**src/rtl/up_down_counter.sv**
```systemverilog
// Up/down binary counter with enable, parallel load, synchronous clear,
// wrap or saturate boundary handling and a registered terminal-count pulse.
module up_down_counter #(
    parameter int unsigned            WIDTH    = 4,
    parameter bit                     SATURATE = 1'b0,
    parameter logic [WIDTH-1:0]       RST_VAL  = '0
) (
    input  logic             clk,
    input  logic             arst_n,
    input  logic             en,
    input  logic             dir,
    input  logic             sclr,
    input  logic             load,
    input  logic [WIDTH-1:0] d,
    output logic [WIDTH-1:0] q,
    output logic             at_max,
    output logic             at_min,
    output logic             tc
);

    logic [WIDTH-1:0] cnt_q, cnt_d;
    logic             tc_q, tc_d;
    logic             max_s, min_s;

    assign max_s = &cnt_q;
    assign min_s = ~|cnt_q;

    always_comb begin
        cnt_d = cnt_q;
        tc_d  = 1'b0;
        if (sclr) begin
            cnt_d = RST_VAL;
        end else if (load) begin
            cnt_d = d;
        end else if (en && dir) begin
            // A step off the top is flagged whether it wraps or is held
            if (max_s) begin
                tc_d  = 1'b1;
                cnt_d = SATURATE ? cnt_q : '0;
            end else begin
                cnt_d = cnt_q + 1'b1;
            end
        end else if (en) begin
            if (min_s) begin
                tc_d  = 1'b1;
                cnt_d = SATURATE ? cnt_q : '1;
            end else begin
                cnt_d = cnt_q - 1'b1;
            end
        end
    end

    always_ff @(posedge clk or negedge arst_n) begin
        if (!arst_n) begin
            cnt_q <= RST_VAL;
            tc_q  <= 1'b0;
        end else begin
            cnt_q <= cnt_d;
            tc_q  <= tc_d;
        end
    end

    assign q      = cnt_q;
    assign tc     = tc_q;
    assign at_max = max_s;
    assign at_min = min_s;

endmodule

```
**config.mk**
```make
export PLATFORM = ihp-sg13g2
export DESIGN_NAME = up_down_counter
export DESIGN_NICKNAME = d
export VERILOG_FILES = /design/src/rtl/up_down_counter.sv
export SDC_FILE = /design/constraint.sdc
export NUM_CORES = 1
export LEC_CHECK = 0
export BUFFER_PORTS_ARGS = -buffer_cell sg13g2_buf_2
export CAP_MARGIN = 20
export CORE_AREA = 18 18 81 84
export DETAILED_ROUTE_END_ITERATION = 12
export DIE_AREA = 0 0 99 102
export MAX_ROUTING_LAYER = Metal4
export PLACE_DENSITY = 0.4
export SYNTH_ARGS = -nofsm -noshare
export SYNTH_HDL_FRONTEND = slang
export SYNTH_SLANG_ARGS = --single-unit
```
**constraint.sdc**
```tcl
create_clock -name clk -period 1.5 [get_ports clk]
set_clock_uncertainty 0.1 [all_clocks]
set_input_delay 0.3 -clock clk [delete_from_list [all_inputs] [get_ports clk]]
set_output_delay 0.3 -clock clk [all_outputs]
set_load 0.005 [all_outputs]
```
==> results.py, run 1 <==
metrics = {
    "run_status": {
        "status": "complete, no violations",
    },
    "setup_path": {
        "crit_arrival_ps": 720,
        "rr_endpoint": "q[1]",
        "crit_required_ps": 1100,
        "worstSetupStartpointType": "register",
        "r2r_cells": 5,
        "worst-setup-path-type": "register to output port",
        "crit_path_end_kind": "output port",
        "cp_max_fo": 8,
        "reg2reg_from": "q[0]",
        "r2r_slack_ps": 480,
    },
    "floorplanning": {
        "ios": 17,
        "die_area_mm2": 0.0101,
        "dieWidth_um": 99,
        "n_tap_cell": 0,
        "core-area_mm2": 0.00401,
        "die_h_um": 102,
        "start_util": 0.147,
        "rows": 17,
    },
    "route": {
        "finalWirelength_um": 1360,
        "drtIter0Drc": 24,
        "wl_metal4_um": 3,
        "wl_metal2_um": 719,
        "drc": 0,
        "via_per_inst": 5.54,
        "topRoutingLayerUsed": "Metal4",
        "final_antenna_net_count": 0,
        "vias": 316,
        "avgRoutedWirePerCell_um": 23.9,
        "wl_metal3_um": 641,
        "first_pass_iters": 4,
    },
    "sta": {
        "fin_crit_sh": 0.749,
        "fin_crit_ps": 1120,
        "tns_ps": 0,
        "rsz0062_at_grt": "false",
        "relSlewSlack": 0.938,
        "maxSlewViolCount": 0,
        "finalHoldViolations": 0,
        "worstMarginPinSlew_ps": 156,
        "max_freq_mhz": 891,
        "drv_fanout": 0,
        "finalSetupViolCount": 0,
    },
    "synth": {
        "synth.cell_area_um2": 588,
        "yosys_warnings": 1,
        "synth_seq_cells": 5,
        "avgSynthCellArea_um2": 15.9,
        "synth_cells": 37,
        "synth_comb_area_leader": "simple AND/OR/NAND/NOR gates",
        "synthSimpleGateAreaFrac": 0.238,
        "syn_nets": 47,
        "yosys.cell_types.count": 16,
        "synth_compound_area_frac": 0.170,
        "synthXorXnorAreaFrac": 0.0988,
        "synth.area.mux_share": 0,
        "seq_area_frac_synth": 0.417,
    },
    "global_route": {
        "track_usage": 0.0298,
        "grt.overflow.total": 0,
        "first_global_vias": 361,
        "grt_start_max_net_pins": 9,
        "grt_pass1_wl_um": 2280,
        "antenna_found_initial": 0,
    },
    "finish": {
        "final_layout_size_suffix_gt1_frac": 0.368,
        "stdcell_area_um2": 749,
        "final_nets": 68,
        "multiInputGateArea_um2": 298,
        "finish.utilization": 0.187,
        "syn_to_final_growth_pct": 27.5,
        "antenna_cells": 0,
        "final-seq-area_um2": 245,
        "nFillCells": 304,
    },
    "pwr": {
        "peakVddDrop_mv": 0.621,
        "p_leak_nw": 203,
        "powerDensity_mw_per_mm2": 431,
    },
    "worst_hold_path": {
        "timing.hold.worst_path_depth": 2,
        "hp-class": "input port to register",
        "hold_start": "sclr",
        "holdPathEnd": "q[1]",
    },
    "cts": {
        "clock_latency_ps": 140,
        "cts.sinks": 5,
        "ctsHoldBuffers": 0,
        "cts_root_buf": "buf_2",
        "cts_tree": "done",
        "cts_made_buffers": 3,
        "htree_levels": 1,
        "path_clk_slew_ps": 40,
        "postCtsSetupBuffers": 0,
        "postCtsResizedCells": 0,
        "max-clock-path-buffers": 2,
    },
    "place": {
        "gp_congestion": 0.616,
        "placed_cell_area_um2": 717,
        "dpl.hpwl_um": 1190,
        "io_buffers": 16,
    },
    "flow_run": {
        "cap_viol_max_count": 0,
    },
}
state kept, by name, summed over array words and instances, names as in the netlist:
name,count
tc,1
q,4
synthesized netlist by cell type:
| master | n | area (um^2) |
|---|---|---|
| a21oi_1 | 7 | 63.5 |
| dfrbpq_1 | 5 | 245 |
| inv_1 | 4 | 21.8 |
| o21ai_1 | 4 | 36.3 |
| nand2_1 | 3 | 21.8 |
| and3_1 | 2 | 25.4 |
| xnor2_1 | 2 | 29.0 |
| xor2_1 | 2 | 29.0 |
| and4_2 | 1 | 16.3 |
| buf_8 | 1 | 23.6 |
| nand4_1 | 1 | 10.9 |
| nor2b_1 | 1 | 9.07 |
| nor3_1 | 1 | 9.07 |
| nor4_1 | 1 | 10.9 |
| nor4_2 | 1 | 21.8 |
| or4_1 | 1 | 14.5 |
kinds of logic (layout without fill, tap and decap cells):
logic type	after synthesis	after routing
AO/OA/AOI/OAI	11	11
XOR/XNOR	4	4
buffers and inverters	5	25
flip-flops	5	5
AND/OR/NAND/NOR	12	12
routing by layer:
layer	up-vias	global-route usage
Metal4	0	0
Metal3	2	0.0323
Metal5	-	-
Metal1	174	-
Metal2	140	0.0564
critical path, cell delays in order (launching register included):
cell and delay [ps]:
dfrbpq_1 270, and4_2 230, buf_2 90
worst max-delay path by stage:
stage	from	end	slack, ps	cells after the start
finish	q[1]	at_max	380	2
global route	q[1]	at_max	330	2
CTS	q[1]	at_max	380	2
detailed placement	dir	q[3]	460	5
global placement	dir	q[3]	460	5
floorplan	q[0]	q[3]	570	5
per-stage QoR:
step / instances / total power [mW] / hold WS (ps) / setup slack [ps]
2_1_floorplan: 37 / 0.227 / 253 / 567
6_report: 57 / 0.323 / 195 / 377
3_5_place_dp: 53 / 0.252 / 279 / 461
4_1_cts: 57 / 0.325 / 197 / 378
5_1_grt: 57 / 0.341 / 192 / 332
3_3_place_gp: 53 / 0.253 / 278 / 455
layout make-up:
type                       count  share of cell area
multi-input combinational     27               0.397
sequential                     5               0.327
timing repair buffer          17               0.203
clock buffer                   3              0.0363
inverter                       4              0.0291
clock inverter                 1             0.00726
placed cells by master (no fill, tap or decap), drive strengths merged:
cell type,instances
a21oi,7
and4,1
and3,2
or4,1
xnor2,2
nor4,2
dfrbpq,5
nand4,1
buf,20
nor2b,1
inv,5
xor2,2
nand2,3
o21ai,4
nor3,1
power by group:
| group | switching [mW] | internal [mW] |
|---|---|---|
| logic | 0.0240 | 0.0268 |
| clock network | 0.0321 | 0.0411 |
| registers | 0.00848 | 0.190 |
| total | 0.0646 | 0.258 |
Power figures use the tool's default switching activity.
==> run 2: changes to the inputs <==
clock period = 1.06 ns   (was 1.5 ns; I/O delays follow)
==> run 2 against run 1 <==
Net effect: wire length grew 1.2%; critical endpoint unchanged; first-iteration DRC count shrank 25%; largest power group unchanged; clock power grew 40%; critical path type unchanged.
==> results.py, run 2 (same netlist as run 1, synthesis figures left out) <==
metrics = {
    "setup_path": {
        "path_cells": "and4_2, buf_2",
        "crit_path_end_kind": "output port",
        "rr_endpoint": "q[2]",
        "crit_arrival_ps": 700,
        "r2r_slack_ps": 90,
        "worst-setup-path-type": "register to output port",
        "r2r_cells": 5,
        "worstSetupStartpointType": "register",
        "crit_required_ps": 750,
        "reg2reg_from": "q[1]",
        "crit_slowest_cell": "dfrbpq_1",
        "cp_max_fo": 6,
        "critPathMaxStageDelay_ps": 250,
    },
    "sta": {
        "fin_crit_sh": 0.951,
        "relSlewSlack": 0.939,
        "tns_ps": 0,
        "fin_crit_ps": 1010,
        "maxSlewViolCount": 0,
        "max_freq_mhz": 992,
        "worstMarginPinSlew_ps": 154,
        "finalSetupViolCount": 0,
        "rsz0062_at_grt": "false",
        "drv_fanout": 0,
        "fin_ws_ps": 52.1,
        "finalHoldViolations": 0,
    },
    "cts": {
        "max-clock-path-buffers": 2,
        "ctsHoldBuffers": 0,
        "path_clk_slew_ps": 30,
        "htree_levels": 1,
        "postCtsSetupBuffers": 0,
        "postCtsResizedCells": 0,
        "cts_tree": "done",
        "cts.sinks": 5,
        "clock_latency_ps": 140,
        "cts_root_buf": "buf_2",
        "cts_made_buffers": 3,
    },
    "finish": {
        "multiInputGateArea_um2": 298,
        "finish.utilization": 0.189,
        "layout.cells.most_common": "buf_2",
        "final_layout_size_suffix_gt1_frac": 0.379,
        "final-seq-area_um2": 247,
        "syn_to_final_growth_pct": 29.0,
        "final_cell_mix": "buf_2 (19), a21oi_1 (7), inv_1 (5), o21ai_1 (4), dfrbpq_1 (4)",
        "nFillCells": 302,
        "antenna_cells": 0,
        "final_nets": 69,
        "stdcell_area_um2": 758,
        "largest_register_ffs": 4,
    },
    "run_status": {
        "status": "complete, no violations",
    },
    "pwr": {
        "intPower_uw": 367,
        "seq_power_share": 0.615,
        "finalPower_uw": 458,
        "powerDensity_mw_per_mm2": 604,
        "p_switching_uw": 90.7,
        "p_leak_nw": 204,
        "p_clk_frac": 0.225,
        "combinationalPowerShare": 0.160,
        "peakVddDrop_mv": 2.53,
        "sw_frac_of_total": 0.198,
    },
    "floorplanning": {
        "die_area_mm2": 0.0101,
        "ios": 17,
        "rows": 17,
        "n_tap_cell": 0,
        "core-area_mm2": 0.00401,
        "die_h_um": 102,
        "dieWidth_um": 99,
        "start_util": 0.147,
    },
    "place": {
        "placed_cell_area_um2": 724,
        "io_buffers": 16,
        "dpl.hpwl_um": 1190,
        "gp_congestion": 0.611,
        "preCtsSetupSlack_ps": 55.3,
    },
    "route": {
        "avgRoutedWirePerCell_um": 23.8,
        "finalWirelength_um": 1380,
        "first_pass_iters": 4,
        "via_per_inst": 5.47,
        "vias": 317,
        "drtIter0Drc": 18,
        "wl_metal4_um": 8,
        "final_antenna_net_count": 0,
        "drc": 0,
        "wl_metal3_um": 641,
        "wl_metal2_um": 730,
    },
    "worst_hold_path": {
        "holdPathEnd": "q[0]",
        "hp-class": "input port to register",
        "hold_start": "sclr",
        "timing.hold.worst_path_depth": 2,
    },
    "flow_run": {
        "cap_viol_max_count": 0,
    },
    "global_route": {
        "grt.overflow.total": 0,
        "grt_pass1_wl_um": 2230,
        "first_global_vias": 360,
        "track_usage": 0.0294,
        "grt_start_max_net_pins": 8,
        "antenna_found_initial": 0,
    },
}
run 2: cell types whose count changed in the layout (fill, tap and decap cells not counted), sizes merged:
cell / delta
buf: +1
run 2: routing by layer:
metal   global-route usage  up-vias  part of all wire
Metal1                   -      176                 -
Metal2              0.0574      138              0.53
Metal3              0.0305        3              0.46
Metal4                   0        0            0.0058
Metal5                   -        -                 0
run 2: worst max path at each step:
stage | slack, ps | start | end | cells after the start
4_1_cts | 30 | q[0] | at_max | 2
3_3_place_gp | 40 | q[0] | q[2] | 5
2_1_floorplan | 130 | q[0] | q[3] | 5
6_report | 50 | q[2] | at_max | 2
5_1_grt | 3 | q[2] | at_max | 2
3_5_place_dp | 60 | q[0] | q[2] | 5
run 2: layout make-up:
cell class	instances	share of cell area
clock buffer	3	0.0359
clock inverter	1	0.00718
multi-input combinational	27	0.392
sequential	5	0.325
timing repair buffer	18	0.211
inverter	4	0.0287
run 2: critical path: cells and delay by family, from the launching register on:
| kind | cells | cell delay [ps] |
|---|---|---|
| simple gates | 1 | 220 |
| buf+inv | 1 | 80 |
| flops | 1 | 250 |
run 2: power by group through the flow:
stage	logic, mW	registers, mW	clock network (mW)
detailed placement	0.0743	0.284	0
floorplan	0.0409	0.281	0
global route	0.0835	0.283	0.117
global placement	0.0753	0.284	0
finish	0.0732	0.282	0.103
CTS	0.0750	0.281	0.106
run 2: per-stage QoR:
step / instances / hold WS, ps
detailed placement: 54 / 257
global placement: 54 / 261
CTS: 58 / 109
finish: 58 / 110
floorplan: 37 / 165
global route: 58 / 106
